This run uses the IHP SG13G2 PDK with a modified .lib file. The gates' delay, capacitance and power values were changed, so the results differ from those of the original IHP SG13G2. The other PDK files (.lef, .gds, wire RC) are unchanged.

`src/rtl/ps2_pkg.sv`:
```
// Shared PS/2 definitions: host transmitter state encoding, frame length and default timing.
// Receiver and transmitter both import this package.
package ps2_pkg;

  localparam logic [2:0] ST_IDLE      = 3'd0;
  localparam logic [2:0] ST_INHIBIT   = 3'd1;
  localparam logic [2:0] ST_RTS       = 3'd2;
  localparam logic [2:0] ST_SHIFT     = 3'd3;
  localparam logic [2:0] ST_ACK       = 3'd4;
  localparam logic [2:0] ST_WAIT_IDLE = 3'd5;

  // start + 8 data + parity + stop
  localparam int FRAME_BITS = 11;

  localparam int DEF_INHIBIT_CYCLES = 5000;
  localparam int DEF_TIMEOUT_CYCLES = 1_000_000;

  localparam int CNT_W    = 20;
  localparam int BITCNT_W = 4;

  function automatic logic odd_parity(input logic [7:0] d);
    return ~^d;
  endfunction

endpackage

```
`src/rtl/ps2_host_tx_if.sv`:
```
// Command-byte handshake between a requester and the PS/2 host transmitter.
interface ps2_host_tx_if;

  // A byte transfers on the clk edge where tx_valid && tx_ready are both high.
  // tx_ready never depends on tx_valid; tx_data must be stable while tx_valid waits.
  logic [7:0] tx_data;
  logic       tx_valid;
  logic       tx_ready;

  modport master (
    output tx_data,
    output tx_valid,
    input  tx_ready
  );

  modport slave (
    input  tx_data,
    input  tx_valid,
    output tx_ready
  );

endinterface

```
`src/rtl/ps2_sync_edge.sv`:
```
// Two-flop synchronizer for the PS/2 clock and data pads plus a falling-edge pulse on the clock.
// Synchronizer flops reset to 1 (idle bus level) so reset never produces a spurious edge.
module ps2_sync_edge (
    input  logic clk,
    input  logic rst,
    input  logic ps2_clk,
    input  logic ps2_data,
    output logic clk_s,
    output logic data_s,
    output logic fall
);

    logic [1:0] clk_ff;
    logic [1:0] data_ff;
    logic       clk_prev;

    always_ff @(posedge clk) begin
        if (rst) begin
            clk_ff   <= 2'b11;
            data_ff  <= 2'b11;
            clk_prev <= 1'b1;
        end else begin
            clk_ff   <= {clk_ff[0], ps2_clk};
            data_ff  <= {data_ff[0], ps2_data};
            clk_prev <= clk_ff[1];
        end
    end

    assign clk_s  = clk_ff[1];
    assign data_s = data_ff[1];
    assign fall   = clk_prev & ~clk_ff[1];

endmodule

```
`src/rtl/ps2_host_tx.sv`:
```
// Host-to-device PS/2 transmitter: inhibit, request-to-send, shift out data/parity/stop on
// device clock falls, then check the device acknowledge before returning to idle.
module ps2_host_tx
  import ps2_pkg::*;
#(
    parameter int INHIBIT_CYCLES = DEF_INHIBIT_CYCLES,
    parameter int TIMEOUT_CYCLES = DEF_TIMEOUT_CYCLES
) (
    input  logic            clk,
    input  logic            rst,
    ps2_host_tx_if.slave    tx,
    input  logic            ps2_clk,
    input  logic            ps2_data,
    output logic            ps2_clk_oe,
    output logic            ps2_data_oe,
    output logic            busy,
    output logic            done,
    output logic            ack_err,
    output logic            timeout,
    output logic [2:0]      state_dbg
);

    localparam logic [CNT_W-1:0]    CNT_ONE    = CNT_W'(1);
    localparam logic [CNT_W-1:0]    INH_LAST   = CNT_W'(INHIBIT_CYCLES - 1);
    localparam logic [CNT_W-1:0]    TMO_LIMIT  = CNT_W'(TIMEOUT_CYCLES);
    localparam logic [BITCNT_W-1:0] LAST_SHIFT = BITCNT_W'(FRAME_BITS - 2);

    logic [2:0]          state;
    logic [9:0]          shift;
    logic [BITCNT_W-1:0] bitcnt;
    logic [CNT_W-1:0]    cnt;
    logic                ack_ok;

    logic clk_s;
    logic data_s;
    logic fall;
    logic accept;
    logic in_frame;
    logic tmo_hit;

    ps2_sync_edge u_sync (
        .clk      (clk),
        .rst      (rst),
        .ps2_clk  (ps2_clk),
        .ps2_data (ps2_data),
        .clk_s    (clk_s),
        .data_s   (data_s),
        .fall     (fall)
    );

    assign tx.tx_ready = (state == ST_IDLE);
    assign busy        = (state != ST_IDLE);
    assign state_dbg   = state;
    assign accept      = tx.tx_valid & tx.tx_ready;

    // Device-clocked phases share one watchdog that restarts on every device clock fall.
    assign in_frame = (state == ST_RTS) || (state == ST_SHIFT) ||
                      (state == ST_ACK) || (state == ST_WAIT_IDLE);
    assign tmo_hit  = in_frame && (cnt == TMO_LIMIT);

    always_ff @(posedge clk) begin
        if (rst) begin
            state       <= ST_IDLE;
            shift       <= '0;
            bitcnt      <= '0;
            cnt         <= '0;
            ack_ok      <= 1'b0;
            ps2_clk_oe  <= 1'b0;
            ps2_data_oe <= 1'b0;
            done        <= 1'b0;
            ack_err     <= 1'b0;
            timeout     <= 1'b0;
        end else begin
            done    <= 1'b0;
            ack_err <= 1'b0;
            timeout <= 1'b0;

            if (tmo_hit) begin
                state       <= ST_IDLE;
                cnt         <= '0;
                ps2_clk_oe  <= 1'b0;
                ps2_data_oe <= 1'b0;
                timeout     <= 1'b1;
            end else begin
                if (in_frame) begin
                    cnt <= fall ? '0 : cnt + CNT_ONE;
                end

                case (state)
                    ST_IDLE: begin
                        if (accept) begin
                            shift      <= {1'b1, odd_parity(tx.tx_data), tx.tx_data};
                            cnt        <= '0;
                            bitcnt     <= '0;
                            ps2_clk_oe <= 1'b1;
                            state      <= ST_INHIBIT;
                        end
                    end

                    ST_INHIBIT: begin
                        // Start bit goes out together with the clock release.
                        if (cnt == INH_LAST) begin
                            cnt         <= '0;
                            ps2_clk_oe  <= 1'b0;
                            ps2_data_oe <= 1'b1;
                            state       <= ST_RTS;
                        end else begin
                            cnt <= cnt + CNT_ONE;
                        end
                    end

                    ST_RTS: begin
                        if (fall) begin
                            ps2_data_oe <= ~shift[0];
                            shift       <= shift >> 1;
                            bitcnt      <= BITCNT_W'(1);
                            state       <= ST_SHIFT;
                        end
                    end

                    ST_SHIFT: begin
                        // shift[0] is always the bit for the edge numbered bitcnt+1.
                        if (fall) begin
                            ps2_data_oe <= ~shift[0];
                            shift       <= shift >> 1;
                            bitcnt      <= bitcnt + BITCNT_W'(1);
                            if (bitcnt == LAST_SHIFT) begin
                                state <= ST_ACK;
                            end
                        end
                    end

                    ST_ACK: begin
                        if (fall) begin
                            ack_ok <= ~data_s;
                            state  <= ST_WAIT_IDLE;
                        end
                    end

                    ST_WAIT_IDLE: begin
                        if (clk_s && data_s) begin
                            done    <= ack_ok;
                            ack_err <= ~ack_ok;
                            state   <= ST_IDLE;
                        end
                    end

                    default: begin
                        state       <= ST_IDLE;
                        ps2_clk_oe  <= 1'b0;
                        ps2_data_oe <= 1'b0;
                    end
                endcase
            end
        end
    end

endmodule

```
`src/flat_wrapper.sv`:
```
// flat-port wrapper written by rule: the top's interface ports become plain ports
module ps2_host_tx_flat import ps2_pkg::*;
#(
    parameter int INHIBIT_CYCLES = DEF_INHIBIT_CYCLES,
    parameter int TIMEOUT_CYCLES = DEF_TIMEOUT_CYCLES
)
  (clk, rst, ps2_clk, ps2_data, ps2_clk_oe, ps2_data_oe, busy, done, ack_err, timeout, state_dbg, tx_tx_data, tx_tx_valid, tx_tx_ready);
  ps2_host_tx_if tx_i ();
  input  logic clk;
  input  logic rst;
  input  logic ps2_clk;
  input  logic ps2_data;
  output logic ps2_clk_oe;
  output logic ps2_data_oe;
  output logic busy;
  output logic done;
  output logic ack_err;
  output logic timeout;
  output logic [2:0] state_dbg;
  input wire logic [$bits(tx_i.tx_data)-1:0] tx_tx_data;
  input wire logic [$bits(tx_i.tx_valid)-1:0] tx_tx_valid;
  output wire logic [$bits(tx_i.tx_ready)-1:0] tx_tx_ready;
  assign tx_i.tx_data = tx_tx_data;
  assign tx_i.tx_valid = tx_tx_valid;
  assign tx_tx_ready = tx_i.tx_ready;
  ps2_host_tx #(.INHIBIT_CYCLES(INHIBIT_CYCLES), .TIMEOUT_CYCLES(TIMEOUT_CYCLES)) u_core (.clk(clk), .rst(rst), .tx(tx_i), .ps2_clk(ps2_clk), .ps2_data(ps2_data), .ps2_clk_oe(ps2_clk_oe), .ps2_data_oe(ps2_data_oe), .busy(busy), .done(done), .ack_err(ack_err), .timeout(timeout), .state_dbg(state_dbg));
endmodule
```
`config.mk`:
```
export PLATFORM = ihp-sg13g2
export DESIGN_NAME = ps2_host_tx_flat
export DESIGN_NICKNAME = d
export VERILOG_FILES = /design/src/rtl/ps2_pkg.sv /design/src/rtl/ps2_host_tx_if.sv /design/src/rtl/ps2_sync_edge.sv /design/src/rtl/ps2_host_tx.sv /design/src/flat_wrapper.sv
export SDC_FILE = /design/constraint.sdc
export NUM_CORES = 1
export LEC_CHECK = 0
export BUFFER_PORTS_ARGS = -buffer_cell sg13g2_buf_1
export CAP_MARGIN = 20
export CELL_PAD_IN_SITES_DETAIL_PLACEMENT = 0
export CELL_PAD_IN_SITES_GLOBAL_PLACEMENT = 1
export CORE_MARGIN = 22
export CORE_UTILIZATION = 36
export CTS_CLUSTER_SIZE = 5
export DETAILED_ROUTE_END_ITERATION = 8
export GPL_ROUTABILITY_DRIVEN = 0
export HOLD_SLACK_MARGIN = 0.05
export LIB_FILES = /design/modified/sg13g2_stdcell_typ_1p20V_25C.lib
export PLACE_DENSITY_LB_ADDON = 0.08
export SYNTH_ARGS = -nofsm -noshare
export SYNTH_HDL_FRONTEND = slang
export SYNTH_SLANG_ARGS = --single-unit
```
`constraint.sdc`:
```
create_clock -name clk -period 1.8 [get_ports clk]
set_input_delay 0 -clock clk [delete_from_list [all_inputs] [get_ports clk]]
set_output_delay 0 -clock clk [all_outputs]
set_load 0.05 [all_outputs]
```
`ihp-sg13g2_excerpts/config.mk`:
```
# Some lines of ihp-sg13g2/config.mk
# The design's config.mk overrides what is set with ?=.
export DONT_USE_CELLS += \
sg13g2_lgcp_1 \
sg13g2_sighold \
sg13g2_slgcp_1 \
sg13g2_dfrbp_2
export CORE_MARGIN ?= 17.5
export PLACE_DENSITY ?= 0.65
export MIN_ROUTING_LAYER    ?= Metal2
export MAX_ROUTING_LAYER    ?= Metal5
```
`ihp-sg13g2_excerpts/tech.lef`:
```
# Some lines of ihp-sg13g2/lef/sg13g2_tech.lef
LAYER Metal2
  TYPE ROUTING ;
  DIRECTION VERTICAL ;
  PITCH 0.48 ;
  WIDTH 0.20 ;
END Metal2
LAYER Metal3
  TYPE ROUTING ;
  DIRECTION HORIZONTAL ;
  PITCH 0.42 ;
  WIDTH 0.20 ;
END Metal3
LAYER Metal4
  TYPE ROUTING ;
  DIRECTION VERTICAL ;
  PITCH 0.48 ;
  WIDTH 0.20 ;
END Metal4
LAYER Metal5
  TYPE ROUTING ;
  DIRECTION HORIZONTAL ;
  PITCH 0.42 ;
  WIDTH 0.20 ;
END Metal5
# Some lines of ihp-sg13g2/lef/sg13g2_stdcell.lef
SITE CoreSite
  CLASS CORE ;
  SIZE 0.48 BY 3.78 ;
END CoreSite
```
`ihp-sg13g2_excerpts/setRC.tcl`:
```
# Some lines of ihp-sg13g2/setRC.tcl
# Resistance in kohm and capacitance in pF, per um of wire. Final timing uses extracted values instead.
set_layer_rc -layer Metal2 -resistance 2.53519E-03 -capacitance 1.69121E-04
set_layer_rc -layer Metal3 -resistance 1.54329E-03 -capacitance 1.82832E-04
set_layer_rc -layer Metal4 -resistance 6.31424E-04 -capacitance 1.66454E-04
set_layer_rc -layer Metal5 -resistance 6.84051E-04 -capacitance 8.57431E-05
set_wire_rc -signal -resistance 2.07259E-03 -capacitance 1.73072E-04
set_wire_rc -clock -resistance 2.48603E-03 -capacitance 1.44812E-04
```
`ihp-sg13g2_excerpts/modified/cells.lib`:
```
/* modified .lib (not the original values) */
/* Excerpt of the modified library that the flow read. Cells: for some kinds of gate, the type with
   the most total area after synthesis of run 1. It also covers part of the worst setup path after
   synthesis of run 1. Delay tables are given for some arcs of that path, cut to the rows and
   columns near its slews and loads. Of an arc's conditions, only those that set its delay on the
   path are kept. The other tables are samples, cut to their first index points. Other cells,
   attributes and tables are omitted. */
/* /design/modified/sg13g2_stdcell_typ_1p20V_25C.lib (modified) */
library (sg13g2_stdcell_typ_1p20V_25C) {
  delay_model : table_lookup;
  capacitive_load_unit (1,pf);
  leakage_power_unit : "1pW";
  time_unit : "1ns";
  voltage_unit : "1V";
  input_threshold_pct_fall : 50;
  input_threshold_pct_rise : 50;
  nom_voltage : 1.2;
  output_threshold_pct_fall : 50;
  output_threshold_pct_rise : 50;
  slew_lower_threshold_pct_fall : 20;
  slew_lower_threshold_pct_rise : 20;
  slew_upper_threshold_pct_fall : 80;
  slew_upper_threshold_pct_rise : 80;
  power_lut_template (POWER_7x7ds1) {
    variable_1 : input_transition_time;
    variable_2 : total_output_net_capacitance;
  }
  lu_table_template (TIMING_DELAY_7x7ds1) {
    variable_1 : input_net_transition;
    variable_2 : total_output_net_capacitance;
  }
  power_lut_template (passive_POWER_7x1ds1) {
    variable_1 : input_transition_time;
  }
  cell (sg13g2_a21oi_1) {
    area : 9.072;
    cell_leakage_power : 100.74;
    pin (Y) {
      direction : "output";
      function : "!((A1*A2)+B1)";
      timing () {
        related_pin : "B1";
        timing_sense : negative_unate;
        timing_type : combinational;
        when : "(A1 * !A2)";
        cell_fall (TIMING_DELAY_7x7ds1) {
          index_1 ("0.0186, 0.0966, 0.174");
          index_2 ("0.001, 0.0234, 0.039");
          values ( \
            "0.012021, 0.0401507, 0.0589032", \
            "0.0237862, 0.0650824, 0.0854723", \
            "0.0300469, 0.0837103, 0.107615" \
          );
        }
      }
      internal_power () {
        related_pin : "B1";
        rise_power (POWER_7x7ds1) {
          index_1 ("0.0186, 0.0966");
          index_2 ("0.001, 0.0234, 0.039");
          values ( \
            "0.00238116, 0.00285625, 0.00281243", \
            "0.00231805, 0.00259201, 0.00264301" \
          );
        }
      }
    }
    pin (A1) {
      direction : "input";
      capacitance : 0.00340573;
    }
    pin (A2) {
      direction : "input";
      capacitance : 0.00344592;
    }
    pin (B1) {
      direction : "input";
      capacitance : 0.00325247;
    }
  }
  cell (sg13g2_and2_1) {
    area : 9.072;
    cell_leakage_power : 93.5748;
    pin (X) {
      direction : "output";
      function : "(A*B)";
      timing () {
        related_pin : "A";
        timing_sense : positive_unate;
        timing_type : combinational;
        cell_rise (TIMING_DELAY_7x7ds1) {
          index_1 ("0.0186, 0.0966");
          index_2 ("0.001, 0.0234");
          values ( \
            "0.0371266, 0.0756459", \
            "0.0551528, 0.0942172" \
          );
        }
      }
    }
    pin (A) {
      direction : "input";
      capacitance : 0.00249171;
    }
    pin (B) {
      direction : "input";
      capacitance : 0.0024854;
    }
  }
  cell (sg13g2_buf_1) {
    area : 7.2576;
    cell_leakage_power : 76.1187;
    pin (X) {
      direction : "output";
      function : "A";
      timing () {
        related_pin : "A";
        timing_sense : positive_unate;
        timing_type : combinational;
        cell_rise (TIMING_DELAY_7x7ds1) {
          index_1 ("0.0966, 0.174, 0.3294");
          index_2 ("0.039, 0.0648, 0.108, 0.18");
          values ( \
            "0.0983663, 0.134992, 0.196362, 0.29844", \
            "0.109315, 0.146002, 0.207291, 0.309523", \
            "0.125555, 0.162076, 0.223293, 0.325426" \
          );
        }
      }
    }
    pin (A) {
      direction : "input";
      capacitance : 0.00237656;
    }
  }
  cell (sg13g2_dfrbpq_1) {
    area : 48.9888;
    cell_leakage_power : 403.308;
    pin (Q) {
      direction : "output";
      function : "IQ";
      timing () {
        related_pin : "CLK";
        timing_sense : non_unate;
        timing_type : rising_edge;
        cell_fall (TIMING_DELAY_7x7ds1) {
          index_1 ("0.0186, 0.0966, 0.174");
          index_2 ("0.0234, 0.039, 0.0648, 0.108");
          values ( \
            "0.167294, 0.194985, 0.240687, 0.317162", \
            "0.197482, 0.225282, 0.270961, 0.347315", \
            "0.217686, 0.245455, 0.291119, 0.367471" \
          );
        }
      }
    }
    pin (CLK) {
      direction : "input";
      capacitance : 0.00213265;
      internal_power () {
        rise_power (passive_POWER_7x1ds1) {
          index_1 ("0.0186, 0.0966, 0.174");
          values ( \
            "0.0198842, 0.0191889, 0.0192364" \
          );
        }
      }
    }
    pin (D) {
      direction : "input";
      capacitance : 0.00109311;
    }
    pin (RESET_B) {
      direction : "input";
      capacitance : 0.00391673;
    }
    ff (IQ,IQN) {
      clear : "RESET_B'";
      clocked_on : "CLK";
      next_state : "D";
    }
  }
  cell (sg13g2_inv_1) {
    area : 5.4432;
    cell_leakage_power : 39.062;
    pin (Y) {
      direction : "output";
      function : "!(A)";
      timing () {
        related_pin : "A";
        timing_sense : negative_unate;
        timing_type : combinational;
        cell_fall (TIMING_DELAY_7x7ds1) {
          index_1 ("0.174, 0.3294");
          index_2 ("0.039, 0.0648, 0.108");
          values ( \
            "0.111818, 0.148119, 0.204045", \
            "0.148176, 0.192232, 0.255202" \
          );
        }
      }
    }
    pin (A) {
      direction : "input";
      capacitance : 0.00309685;
    }
  }
  cell (sg13g2_mux2_1) {
    area : 18.144;
    cell_leakage_power : 142.877;
    pin (X) {
      direction : "output";
      function : "(!S*A0)+(S*A1)";
      timing () {
        related_pin : "A0";
        timing_sense : positive_unate;
        timing_type : combinational;
        cell_rise (TIMING_DELAY_7x7ds1) {
          index_1 ("0.0186, 0.0966");
          index_2 ("0.001, 0.0234, 0.039");
          values ( \
            "0.0637652, 0.120764, 0.156591", \
            "0.0924288, 0.149696, 0.185601" \
          );
        }
      }
    }
    pin (A0) {
      direction : "input";
      capacitance : 0.00233566;
    }
    pin (A1) {
      direction : "input";
      capacitance : 0.00242307;
    }
    pin (S) {
      direction : "input";
      capacitance : 0.00424226;
    }
  }
  cell (sg13g2_nand2_1) {
    area : 7.2576;
    cell_leakage_power : 67.4338;
    pin (Y) {
      direction : "output";
      function : "!(A*B)";
      timing () {
        related_pin : "A";
        timing_sense : negative_unate;
        timing_type : combinational;
        cell_rise (TIMING_DELAY_7x7ds1) {
          index_1 ("0.0186, 0.0966, 0.174, 0.3294");
          index_2 ("0.001, 0.0234, 0.039");
          values ( \
            "0.0170385, 0.0651452, 0.097572", \
            "0.0327792, 0.0971347, 0.130718", \
            "0.0406345, 0.122481, 0.160076", \
            "0.0505012, 0.161764, 0.208963" \
          );
        }
      }
    }
    pin (A) {
      direction : "input";
      capacitance : 0.00320338;
    }
    pin (B) {
      direction : "input";
      capacitance : 0.00330571;
    }
  }
  cell (sg13g2_nor3_1) {
    area : 9.072;
    cell_leakage_power : 59.903;
    pin (Y) {
      direction : "output";
      function : "!(A+B+C)";
      internal_power () {
        related_pin : "C";
        rise_power (POWER_7x7ds1) {
          index_1 ("0.0186, 0.0966, 0.174");
          index_2 ("0.001, 0.0234, 0.039");
          values ( \
            "0.0045068, 0.00500255, 0.00499279", \
            "0.00430199, 0.00467706, 0.00469994", \
            "0.00448066, 0.00459246, 0.00461622" \
          );
        }
      }
    }
    pin (A) {
      direction : "input";
      capacitance : 0.00289054;
    }
    pin (B) {
      direction : "input";
      capacitance : 0.00290137;
    }
    pin (C) {
      direction : "input";
      capacitance : 0.00278281;
    }
  }
  cell (sg13g2_nor4_1) {
    area : 10.8864;
    pin (Y) {
      direction : "output";
      function : "!(A+B+C+D)";
      timing () {
        related_pin : "D";
        timing_sense : negative_unate;
        timing_type : combinational;
        cell_rise (TIMING_DELAY_7x7ds1) {
          index_1 ("0.0186, 0.0966, 0.174");
          index_2 ("0.001, 0.0234");
          values ( \
            "0.0441951, 0.211224", \
            "0.059359, 0.227019", \
            "0.0711369, 0.243822" \
          );
        }
      }
    }
    pin (A) {
      direction : "input";
      capacitance : 0.00286728;
    }
    pin (B) {
      direction : "input";
      capacitance : 0.00288288;
    }
    pin (C) {
      direction : "input";
      capacitance : 0.00285344;
    }
    pin (D) {
      direction : "input";
      capacitance : 0.00271929;
    }
  }
  cell (sg13g2_o21ai_1) {
    area : 9.072;
    cell_leakage_power : 68.3856;
    pin (Y) {
      direction : "output";
      function : "!((A1+A2)*B1)";
      timing () {
        related_pin : "A1";
        timing_sense : negative_unate;
        timing_type : combinational;
        cell_rise (TIMING_DELAY_7x7ds1) {
          index_1 ("0.0186, 0.0966");
          index_2 ("0.001, 0.0234");
          values ( \
            "0.0387681, 0.129704", \
            "0.055302, 0.148499" \
          );
        }
      }
    }
    pin (A1) {
      direction : "input";
      capacitance : 0.00340527;
    }
    pin (A2) {
      direction : "input";
      capacitance : 0.00337401;
    }
    pin (B1) {
      direction : "input";
      capacitance : 0.00324173;
    }
  }
  cell (sg13g2_or2_1) {
    area : 9.072;
    cell_leakage_power : 71.2349;
    pin (X) {
      direction : "output";
      function : "(A+B)";
      timing () {
        related_pin : "A";
        timing_sense : positive_unate;
        timing_type : combinational;
        cell_rise (TIMING_DELAY_7x7ds1) {
          index_1 ("0.0186, 0.0966, 0.174");
          index_2 ("0.001, 0.0234");
          values ( \
            "0.028747, 0.0623939", \
            "0.0477005, 0.0816143", \
            "0.0599235, 0.0942806" \
          );
        }
      }
    }
    pin (A) {
      direction : "input";
      capacitance : 0.00264156;
    }
    pin (B) {
      direction : "input";
      capacitance : 0.00245792;
    }
  }
  cell (sg13g2_tiehi) {
    area : 7.2576;
    cell_leakage_power : 33.0977;
    pin (L_HI) {
      direction : "output";
      function : "1";
    }
  }
  cell (sg13g2_xnor2_1) {
    area : 14.5152;
    cell_leakage_power : 103.227;
    pin (Y) {
      direction : "output";
      function : "!(A^B)";
      timing () {
        related_pin : "A";
        timing_sense : non_unate;
        timing_type : combinational;
        cell_rise (TIMING_DELAY_7x7ds1) {
          index_1 ("0.0186, 0.0966, 0.174");
          index_2 ("0.001, 0.0234, 0.039");
          values ( \
            "0.0337256, 0.115577, 0.171335", \
            "0.0508014, 0.135521, 0.191505", \
            "0.0614093, 0.152748, 0.209215" \
          );
        }
      }
    }
    pin (A) {
      direction : "input";
      capacitance : 0.00545314;
    }
    pin (B) {
      direction : "input";
      capacitance : 0.00493566;
    }
  }
}
```
The following results are with the modified .lib, not the original.
**Cells and area after synthesis of run 1, for the excerpt's cell types**

Cells by type:

| cell | count | total area (um^2) |
|---|---|---|
| dfrbpq_1 | 48 | 2351.5 |
| a21oi_1 | 37 | 335.7 |
| nor3_1 | 33 | 299.4 |
| o21ai_1 | 21 | 190.5 |
| nand2_1 | 26 | 188.7 |
| xnor2_1 | 10 | 145.2 |
| nor4_1 | 12 | 130.6 |
| mux2_1 | 7 | 127.0 |
| buf_1 | 17 | 123.4 |
| inv_1 | 21 | 114.3 |
| and2_1 | 11 | 99.8 |
| or2_1 | 7 | 63.5 |
| tiehi | 1 | 7.3 |
| types not in the excerpt (19) | 124 | 1382.4 |
| all cells | 375 | 5559.2 |

**Slew, load and delay along the worst setup path after synthesis of run 1**

Ideal clock, no wire load.

- Path type: reg2reg
- Launch clock arrival: 0.0000 ns

Arc by arc:

| cell | arc | transitions | input slew (ns) | load capacitance (pF) | cell delay (ns) | arrival at the output (ns) |
|---|---|---|---|---|---|---|
| dfrbpq_1 | CLK to Q | rise to fall | 0.0000 | 0.0570 | 0.2196 | 0.2196 |
| buf_1 | A to X | fall to fall | 0.1429 | 0.0296 | 0.0862 | 0.3057 |
| nor3_1 | B to Y | fall to rise | 0.0508 | 0.0152 | 0.1297 | 0.4354 |
| buf_1 | A to X | rise to rise | 0.1408 | 0.0834 | 0.1677 | 0.6031 |
| inv_1 | A to Y | rise to fall | 0.1764 | 0.0532 | 0.1324 | 0.7354 |
| nand2_1 | A to Y | fall to rise | 0.1069 | 0.0033 | 0.0408 | 0.7762 |
| a21oi_1 | B1 to Y | rise to fall | 0.0313 | 0.0026 | 0.0162 | 0.7924 |
| nor4_1 | D to Y | fall to rise | 0.0215 | 0.0011 | 0.0454 | 0.8378 |

- Arrival: 0.8378 ns
- Required time: 1.6992 ns
- Slack: 0.8614 ns

The following results are with the modified .lib, not the original.
==> run metrics, run 1 <==
run status finished, final reports clean; Num CTS Buffers 9; R2R Path End u_core.cnt[18]$_SDFF_PP0_; crit path cell chain nand4_1 > nor4_2 > and2_1 > nand2_1 > a221oi_1; Crit Path Class flip-flop to flip-flop; Syn Area/Cell 14.8 sq um; DRC viols 0; Die W 168 microns; CP delay by family, top simple AND/OR/NAND/NOR gates; antenna-violating nets left 0; Sw Ratio 15.6%; detailed-router iteration count before antenna repair 4; hold violation count in the final report 0; RSZ-0062 raised after global routing false; Post-CTS Setup Inserts 0; Yosys warning count 1; post-route setup TNS 0 ps; synthesized flop and latch total 48; sequential share of the synthesized area 42.3%; Slew @ Worst Pin 367 ps; max-slew violation count 0; Comb pwr share 15.6%; Reg clk slew, reported paths 20 ps; PwrDens 613 nW/um^2; Hold Crit Class input pin to flip-flop; post-place setup slack 746 ps; Crit Path Max Fanout 8; CTS Root Cell buf_4; Cell Area, Synth 5560 sq um; Worst Setup SP u_core.cnt[1]$_SDFF_PP0_; pins over their fanout limit 0; Port Buffer Count 22; Filler cells 973; WL/cell 26.3 microns; Placement Rows 32; crit end category flip-flop; Synth top area share 42.3%; Setup crit end u_core.cnt[18]$_SDFF_PP0_; path depth of the worst reg2reg path 5; Worst path slowest cell nand4_1; Worst-Skew Late Latency 110 ps; n_diodes 0; worst setup margin 714 ps; CP Data Arrival Time 1090 ps; vias in the first global route 2,804; # clock sinks 48; grt total ovfl 0; reg2reg start u_core.cnt[1]$_SDFF_PP0_; CP required 1810 ps; DIE HEIGHT 168 microns; Rel. slew slack 85.4%; Int Power 3.21 mW; DRT iter0 DRCs 245; maximum clock rate 921 MHz; Crit. path cell count 5; Setup crit start kind flip-flop; Worst path max stage delay 290 ps; Worst VDD drop 7.14 mV; share of layout cells above drive strength 1 3.06%; NumNets Final 473; Metal4 WL 609 microns; final worst path period need 1090 ps; final wirelength 12.1 mm; final setup fails 0; sequential share of power 73.3%; Worst Path Buf+Inv 0; first-pass GRT wire length 18.9 mm; reg2reg setup slack 710 ps; final clock skew 2.01 ps; CTS tree built; Tap Cells 0; total vias in the final route 2,929; # Max-Cap Violations 0; # H-tree levels 3; # IOs 23; Metal3 Wirelength 4.79 mm; Tcrit/Tclk final 60.3%; total leakage power 329 nW; multi-input combinational cell area 2860 sq um; Clock Tree Buf Depth 2; initial antenna violation count 0; Tot GR Track Use 5.87%; Metal2 Wirelength 6.66 mm; Layout area overhead 11.6%; smallest hold slack 72.4 ps; Reg area 2350 sq um; Core ar. 15,000 sq um; dpl hpwl 9.28 mm; largest net degree at the start of global routing 9; Die ar. 28,300 sq um; Synth Instances 375; Psw 0.595 mW; via/cell ratio 6.40; Yosys top cell by area dfrbpq_1; Final Util 41.4%; Starting Density 37.1%; dpl cells 446; Layout Cells excl Fill 458; synth top area cells dfrbpq_1, a21oi_1, a221oi_1, nor3_1, o21ai_1; post-synthesis cell type count 32; Clock Power Share 11.1%
-- power groups by stage --
stage | registers [mW] | logic [mW] | clock network, mW
after floorplan | 2.82 | 0.443 | 0
after global placement | 2.80 | 0.588 | 0
after detailed placement | 2.80 | 0.587 | 0
after CTS | 2.78 | 0.593 | 0.449
after global routing | 2.79 | 0.645 | 0.487
final | 2.79 | 0.592 | 0.422
-- how the worst min path moves through the flow --
stage	start	endpoint	slack, ps	cells past startpoint
finish	rst	u_core.cnt[12]$_SDFF_PP0_	70	4
global route	tx_tx_data[7]	u_core.shift[7]$_SDFFE_PP0P_	80	5
CTS	rst	u_core.cnt[12]$_SDFF_PP0_	70	4
detailed placement	ps2_data	u_core.u_sync.data_ff[0]$_SDFF_PP1_	100	2
global placement	ps2_clk	u_core.u_sync.clk_ff[0]$_SDFF_PP1_	100	2
floorplan	ps2_clk	u_core.u_sync.clk_ff[0]$_SDFF_PP1_	70	1
-- sequential cells by signal, indices dropped and copies added (netlist names) --
signal / cells
u_core.ps2_data_oe: 1
u_core.ack_ok: 1
u_core.u_sync.clk_ff: 2
u_core.ack_err: 1
u_core.timeout: 1
u_core.ps2_clk_oe: 1
u_core.cnt: 20
u_core.shift: 10
u_core.done: 1
u_core.u_sync.data_ff: 2
u_core.u_sync.clk_prev: 1
u_core.bitcnt: 4
u_core.state_dbg: 3
-- cells in the final DEF (no fill, tap or decap), types with 2 or more instances in the layout --
master / instances
a22oi_1: 4
nand3_1: 13
nor2b_1: 6
inv_1: 21
buf_1: 49
buf_4: 9
dfrbpq_1: 48
nor2_1: 19
a21oi_1: 37
nor4_1: 12
and2_1: 11
and3_1: 5
nor4_2: 2
a21o_1: 3
nand3b_1: 3
nor3_1: 33
and4_1: 4
dlygate4sd3_1: 3
tiehi: 48
mux2_1: 7
nand4_1: 15
nand2_1: 26
xnor2_1: 10
a221oi_1: 21
nand2b_1: 17
or2_1: 7
o21ai_1: 21
-- worst min-delay path, cell delays in order --
cell and delay, ps:
buf_1 50, nor2b_1 30, nand4_1 30, nand3_1 40
-- cells by family (layout without fill, tap and decap cells) --
group,count (synthesis),after routing,share of synthesized area [%]
AOI/OAI and AO/OA,87,87,16.7
xor gates and xnor gates,10,10,2.61
buffers and inverters,46,82,6.20
DFF,48,48,42.3
muxes,7,7,2.28
other,1,48,0.131
and+or+nand+nor,176,176,29.8
-- what timing repair did --
| action | 4_1_cts | 5_1_grt |
|---|---|---|
| hold buffers | 3 | 0 |
| hold endpoints to repair | 3 | 0 |
| gates resized for setup | 0 | 0 |
-- synth_stat cells --
master,count
and3_1,5
nor2_1,19
nand2b_1,17
and4_1,4
nor3_2,1
nor4_2,2
buf_8,2
a22oi_1,4
tiehi,1
a21oi_1,37
and2_1,11
nand3_1,13
or2_1,7
buf_1,17
inv_1,21
o21ai_1,21
a21oi_2,1
xnor2_1,10
buf_4,1
or3_1,1
nor3_1,33
nand2b_2,1
a21o_1,3
nor4_1,12
buf_2,5
nand3b_1,3
nor2b_1,6
dfrbpq_1,48
a221oi_1,21
nand4_1,15
nand2_1,26
mux2_1,7
-- layout make-up --
cell class	instances	area share, %
tie cells	48	5.61
inverters	21	1.84
clock buffers	9	2.11
flip-flops and latches	48	37.9
repair buffers	52	6.52
multi-input cells	280	46.0
-- per-layer routing --
metal   global-route usage (%)  vias up  share of wire [%]
Metal4                  0.0320        0                5.0
Metal1                       -     1513                  -
Metal3                    8.14       97                 40
Metal2                    16.3     1319                 55
Metal5                       0        -                  0
-- through the flow --
| step | instance area (sq um) | power, mW |
|---|---|---|
| after floorplan | 5900 | 3.26 |
| final | 6210 | 3.80 |
| after global placement | 6030 | 3.39 |
| after global routing | 6210 | 3.92 |
| after detailed placement | 6030 | 3.39 |
| after CTS | 6210 | 3.83 |
(Power assumes the default switching activity.)
==> run 2, diff against run 1 <==
==> constraint.sdc (replaced) <==
create_clock -name clk -period 1.1 [get_ports clk]
set_input_delay 0 -clock clk [delete_from_list [all_inputs] [get_ports clk]]
set_output_delay 0 -clock clk [all_outputs]
set_load 0.05 [all_outputs]
The following results are with the modified .lib, not the original.
==> run metrics, run 2 (synthesis results as in run 1) <==
post-route setup TNS 0 ps; dpl hpwl 9.30 mm; DRC viols 0; Worst path slowest cell dfrbpq_1; via/cell ratio 6.17; CP delay by family, top compound AO/OA/AOI/OAI gates; Reg clk slew, reported paths 20 ps; crit path cell chain nand2b_2 > a21oi_1 > a21oi_2 > buf_1 > buf_1 > a21oi_1 > nor3_1; Total Power 6.22 mW; DIE HEIGHT 168 microns; Setup crit start kind flip-flop; max-slew violation count 0; Worst VDD drop 33.1 mV; final worst path period need 860 ps; Psw 0.965 mW; maximum clock rate 1160 MHz; DRT iter0 DRCs 125; worst hold start rst; Tcrit/Tclk final 78.2%; dpl cells 460; commonest non-fill, non-tap cell in the layout buf_1; Die W 168 microns; Worst path max stage delay 160 ps; Tap Cells 0; Num CTS Buffers 9; CP Data Arrival Time 870 ps; initial antenna violation count 0; # H-tree levels 3; run status finished, final reports clean; Tot GR Track Use 6.03%; Layout Cells excl Fill 472; sequential share of power 73.1%; multi-input combinational cell area 2860 sq um; Post-CTS Setup Inserts 0; Sw Ratio 15.5%; Crit Path Class flip-flop to flip-flop; Placement Rows 32; Comb pwr share 16.0%; R2R Path End u_core.cnt[13]$_SDFF_PP0_; Crit. path cell count 7; Die ar. 28,300 sq um; hold depth 3; # IOs 23; smallest hold slack 63.4 ps; Filler cells 997; reg2reg start u_core.u_sync.clk_ff[1]$_SDFF_PP1_; Core ar. 15,000 sq um; Biggest register u_core.cnt; grt total ovfl 0; most frequent cells in the layout buf_1, dfrbpq_1, tiehi; PwrDens 986 nW/um^2; Int Power 5.26 mW; Clock Tree Buf Depth 2; Port Buffer Count 22; CP required 1110 ps; path depth of the worst reg2reg path 7; Rel. slew slack 91.8%; Worst Path Buf+Inv 2; crit end category flip-flop; RSZ-0062 raised after global routing false; CTS tree built; WL/cell 25.3 microns; largest net degree at the start of global routing 9; final clock skew 4.40 ps; share of layout cells above drive strength 1 3.39%; total leakage power 323 nW; first-pass GRT wire length 19.6 mm; # Max-Cap Violations 0; NumNets Final 487; CTS Root Cell buf_4; Final Util 42.1%; final wirelength 11.9 mm; total vias in the final route 2,911; antenna-violating nets left 0; Worst-Skew Late Latency 110 ps; Layout area overhead 13.5%; reg2reg setup slack 240 ps; pins over their fanout limit 0; hold violation count in the final report 0; detailed-router iteration count before antenna repair 4; Crit Path Max Fanout 8; vias in the first global route 3,070; final setup fails 0; Clock Power Share 11.0%; Reg area 2350 sq um; # clock sinks 48; Slew @ Worst Pin 205 ps; Hold Crit Class input pin to flip-flop; Starting Density 37.1%; WHS Endpoint u_core.bitcnt[0]$_SDFFE_PP0P_; Largest register FFs 20; Largest regs u_core.cnt (20), u_core.shift (10), u_core.bitcnt (4); n_diodes 0
==> run 2: how the worst max path moves through the flow <==
| stage | startpoint | endpoint | slack [ps] |
|---|---|---|---|
| 6_report | u_core.u_sync.clk_ff[1]$_SDFF_PP1_ | u_core.cnt[13]$_SDFF_PP0_ | 240 |
| 5_1_grt | u_core.cnt[3]$_SDFF_PP0_ | u_core.cnt[9]$_SDFF_PP0_ | 150 |
| 4_1_cts | u_core.cnt[11]$_SDFF_PP0_ | u_core.cnt[18]$_SDFF_PP0_ | 230 |
| 3_5_place_dp | u_core.cnt[11]$_SDFF_PP0_ | u_core.cnt[18]$_SDFF_PP0_ | 240 |
| 3_3_place_gp | u_core.u_sync.clk_ff[1]$_SDFF_PP1_ | u_core.cnt[3]$_SDFF_PP0_ | 240 |
| 2_1_floorplan | u_core.state_dbg[0]$_SDFFE_PP0P_ | u_core.ps2_clk_oe$_SDFFE_PP0P_ | 160 |
==> run 2: metrics by stage <==
| stage | cell area (sq um) | setup WS, ps |
|---|---|---|
| after global placement | 6130 | 245 |
| after CTS | 6310 | 231 |
| after floorplan | 5900 | 161 |
| after detailed placement | 6130 | 241 |
| final | 6310 | 240 |
| after global routing | 6310 | 154 |
==> run 2: cell type report <==
type / count / share of cell area [%]
timing repair buffer: 66 / 8.08
clock buffer: 9 / 2.07
multi-input combinational: 280 / 45.3
sequential: 48 / 37.3
tie: 48 / 5.52
inverter: 21 / 1.81
==> run 2: power groups by stage <==
stage	Clock, mW	Combinational (mW)	Sequential [mW]
2_1_floorplan	0	0.725	4.61
3_3_place_gp	0	0.995	4.57
3_5_place_dp	0	0.989	4.57
4_1_cts	0.723	1.00	4.55
5_1_grt	0.784	1.10	4.55
6_report	0.684	0.993	4.55
==> run 2: worst min-delay path: stages <==
cell and delay [ps]:
buf_1 50, buf_1 80, a21oi_1 20
==> run 2: timing repair <==
action	4_1_cts	5_1_grt
hold endpoints to repair	3	0
resized for setup	0	0
hold buffers	3	0
==> run 2: layer usage <==
layer	wire (microns)	vias up	global-route usage, %
Metal1	-	1544	-
Metal2	6820	1318	15.9
Metal3	4850	49	9.04
Metal4	255	0	0
Metal5	0	-	0
==> run 3, diff against run 2 <==
--- a/config.mk
+++ b/config.mk
@@ -5,6 +5,7 @@
 export SDC_FILE = /design/constraint.sdc
 export NUM_CORES = 1
 export LEC_CHECK = 0
+export ABC_AREA = 1
 export BUFFER_PORTS_ARGS = -buffer_cell sg13g2_buf_1
 export CAP_MARGIN = 20
 export CELL_PAD_IN_SITES_DETAIL_PLACEMENT = 0
==> constraint.sdc (replaced) <==
create_clock -name clk -period 0.8 [get_ports clk]
set_input_delay 0 -clock clk [delete_from_list [all_inputs] [get_ports clk]]
set_output_delay 0 -clock clk [all_outputs]
set_load 0.05 [all_outputs]
The following results are with the modified .lib, not the original.
==> run metrics, run 3 <==
run status finished with violations; failing checks negative setup slack; # Max-Cap Violations 0; NumNets Final 580; share of layout cells above drive strength 1 18.2%; most frequent cells in the layout buf_1, tiehi, inv_1; final wirelength 11.0 mm; total vias in the final route 2,904; grt total ovfl 0; crit end category flip-flop; Synth Instances 343; Final Util 54.1%; Main synth FF type dfrbpq_1; synth top area cells dfrbpq_1, a21oi_1, nor2_1, inv_1, o21ai_1; sequential share of power 56.2%; antenna-violating nets left 0; hold violation count in the final report 0; Hold Crit Class input pin to flip-flop; commonest non-fill, non-tap cell in the layout buf_1; Tot GR Track Use 5.85%; Rel. slew slack 94.3%; DIE HEIGHT 160 microns; Clock Power Share 8.6%; Tap Cells 0; Largest regs u_core.cnt (20), u_core.shift (10), u_core.bitcnt (4); post-route setup TNS -607 ps; vias in the first global route 2,922; final worst path period need 904 ps; Psw 3.15 mW; Post-synth top cells inv_1, nor2_1, a21oi_1; via/cell ratio 5.08; Biggest register u_core.cnt; Sw Ratio 24.8%; Setup crit end u_core.cnt[19]$_SDFF_PP0_; Setup crit start kind flip-flop; total leakage power 241 nW; Worst Setup SP u_core.cnt[1]$_SDFF_PP0_; Worst-Skew Late Latency 110 ps; WL/cell 19.2 microns; Tcrit/Tclk final 113%; Yosys top cell by area dfrbpq_1; dpl hpwl 8.05 mm; CP Data Arrival Time 920 ps; max-slew violation count 0; Filler cells 827; sequential share of the synthesized area 48.2%; Comb pwr share 35.2%; pins over their fanout limit 0; DRT iter0 DRCs 92; post-synthesis cell type count 23; Die W 160 microns; Crit Path Max Fanout 3; Syn Area/Cell 14.2 sq um; path depth of the worst reg2reg path 11; DRC viols 0; PwrDens 1780 nW/um^2; Starting Density 37.0%; initial antenna violation count 0; synthesized flop and latch total 48; Yosys warning count 1; maximum clock rate 1110 MHz; final clock skew 5.83 ps; Layout area overhead 46.3%; Crit Path Class flip-flop to flip-flop; final setup fails 13; CP required 820 ps; Core ar. 13,200 sq um; Synth top area share 48.2%; top-count cell post-synth inv_1; Placement Rows 30; CTS Root Cell buf_4; Die ar. 25,700 sq um; # clock sinks 48; Cell Area, Synth 4880 sq um; Slew @ Worst Pin 142 ps; Port Buffer Count 22; # IOs 23; detailed-router iteration count before antenna repair 4; Reg clk slew, reported paths 30 ps; worst setup margin -104 ps; reg2reg start u_core.cnt[1]$_SDFF_PP0_; Worst VDD drop 25.0 mV; Num CTS Buffers 9; n_diodes 0; Clock Tree Buf Depth 2; R2R Path End u_core.cnt[19]$_SDFF_PP0_; RSZ-0062 raised after global routing true; Int Power 9.56 mW; CTS tree built; first-pass GRT wire length 17.4 mm; reg2reg setup slack -100 ps; # H-tree levels 3; largest net degree at the start of global routing 9; Largest register FFs 20
==> run 3: area by class of cell <==
class	count	area, sq um	area share [%]
clock buffer	16	181	2.54
tie	48	348	4.88
sequential	48	2370	33.2
inverter	53	307	4.30
timing repair buffer	176	1570	22.0
multi-input combinational	231	2360	33.1
==> run 3: metal layers <==
metal   vias up  routed length [microns]  part of all wire [%]  track usage, %
Metal1     1606                        -                     -               -
Metal2     1230                     6330                    58            15.7
Metal3       65                     4270                    39            8.46
Metal4        3                      358                   3.3           0.159
Metal5        -                       33                  0.30               0
==> run 3: timing repair <==
item	4_1_cts	5_1_grt
resized for setup	25	32
setup buffers	37	20
cloned	0	0
hold buffers	11	0
endpoints found under the hold margin	14	0
pin swaps	5	14
setup endpoints to repair	37	42
==> run 3: cells by family after synthesis <==
| kind of cell | share of synthesized area (%) |
|---|---|
| buf+inv | 7.41 |
| xor+xnor | 2.68 |
| other cells | 0.149 |
| simple gates | 23.5 |
| compound gates | 18.0 |
| flops | 48.2 |
==> run 3: how the worst min path moves through the flow <==
stage / start / endpoint / depth (start not counted)
6_report: tx_tx_valid / u_core.cnt[2]$_SDFF_PP0_ / 4
5_1_grt: tx_tx_valid / u_core.cnt[5]$_SDFF_PP0_ / 4
4_1_cts: tx_tx_valid / u_core.cnt[6]$_SDFF_PP0_ / 4
3_5_place_dp: ps2_clk / u_core.u_sync.clk_ff[0]$_SDFF_PP1_ / 2
3_3_place_gp: ps2_clk / u_core.u_sync.clk_ff[0]$_SDFF_PP1_ / 2
2_1_floorplan: rst / u_core.shift[8]$_SDFFE_PP0P_ / 1
==> run 3: power by group through the flow <==
stage	clock network (mW)	registers (mW)	logic, mW
after floorplan	0	7.34	2.10
after global placement	0	7.20	3.80
after detailed placement	0	7.21	3.80
after CTS	1.17	7.17	4.12
after global routing	1.26	7.18	4.89
final	1.09	7.14	4.47
==> run 3: through the flow <==
step / hold WS [ps] / power, mW / instances / setup WS, ps / instance area (sq um)
4_1_cts: 64.9 / 12.5 / 559 / -47.4 / 6900
5_1_grt: 78.1 / 13.3 / 572 / -145 / 7130
3_3_place_gp: 104 / 11.0 / 496 / -79.0 / 6150
3_5_place_dp: 103 / 11.0 / 496 / -66.1 / 6150
6_report: 77.3 / 12.7 / 572 / -104 / 7130
2_1_floorplan: 39.4 / 9.44 / 390 / -99.7 / 5260
==> run 3: critical path, stage by stage, from the launching register on <==
cell and delay [ps]:
dfrbpq_2 150, nand2_2 40, nor3_2 60, nand3_1 90
nor3_2 70, nand3_1 90, nor3_2 60, nand3_1 70
buf_2 50, nor3_2 60, o21ai_1 40, nor2_1 30
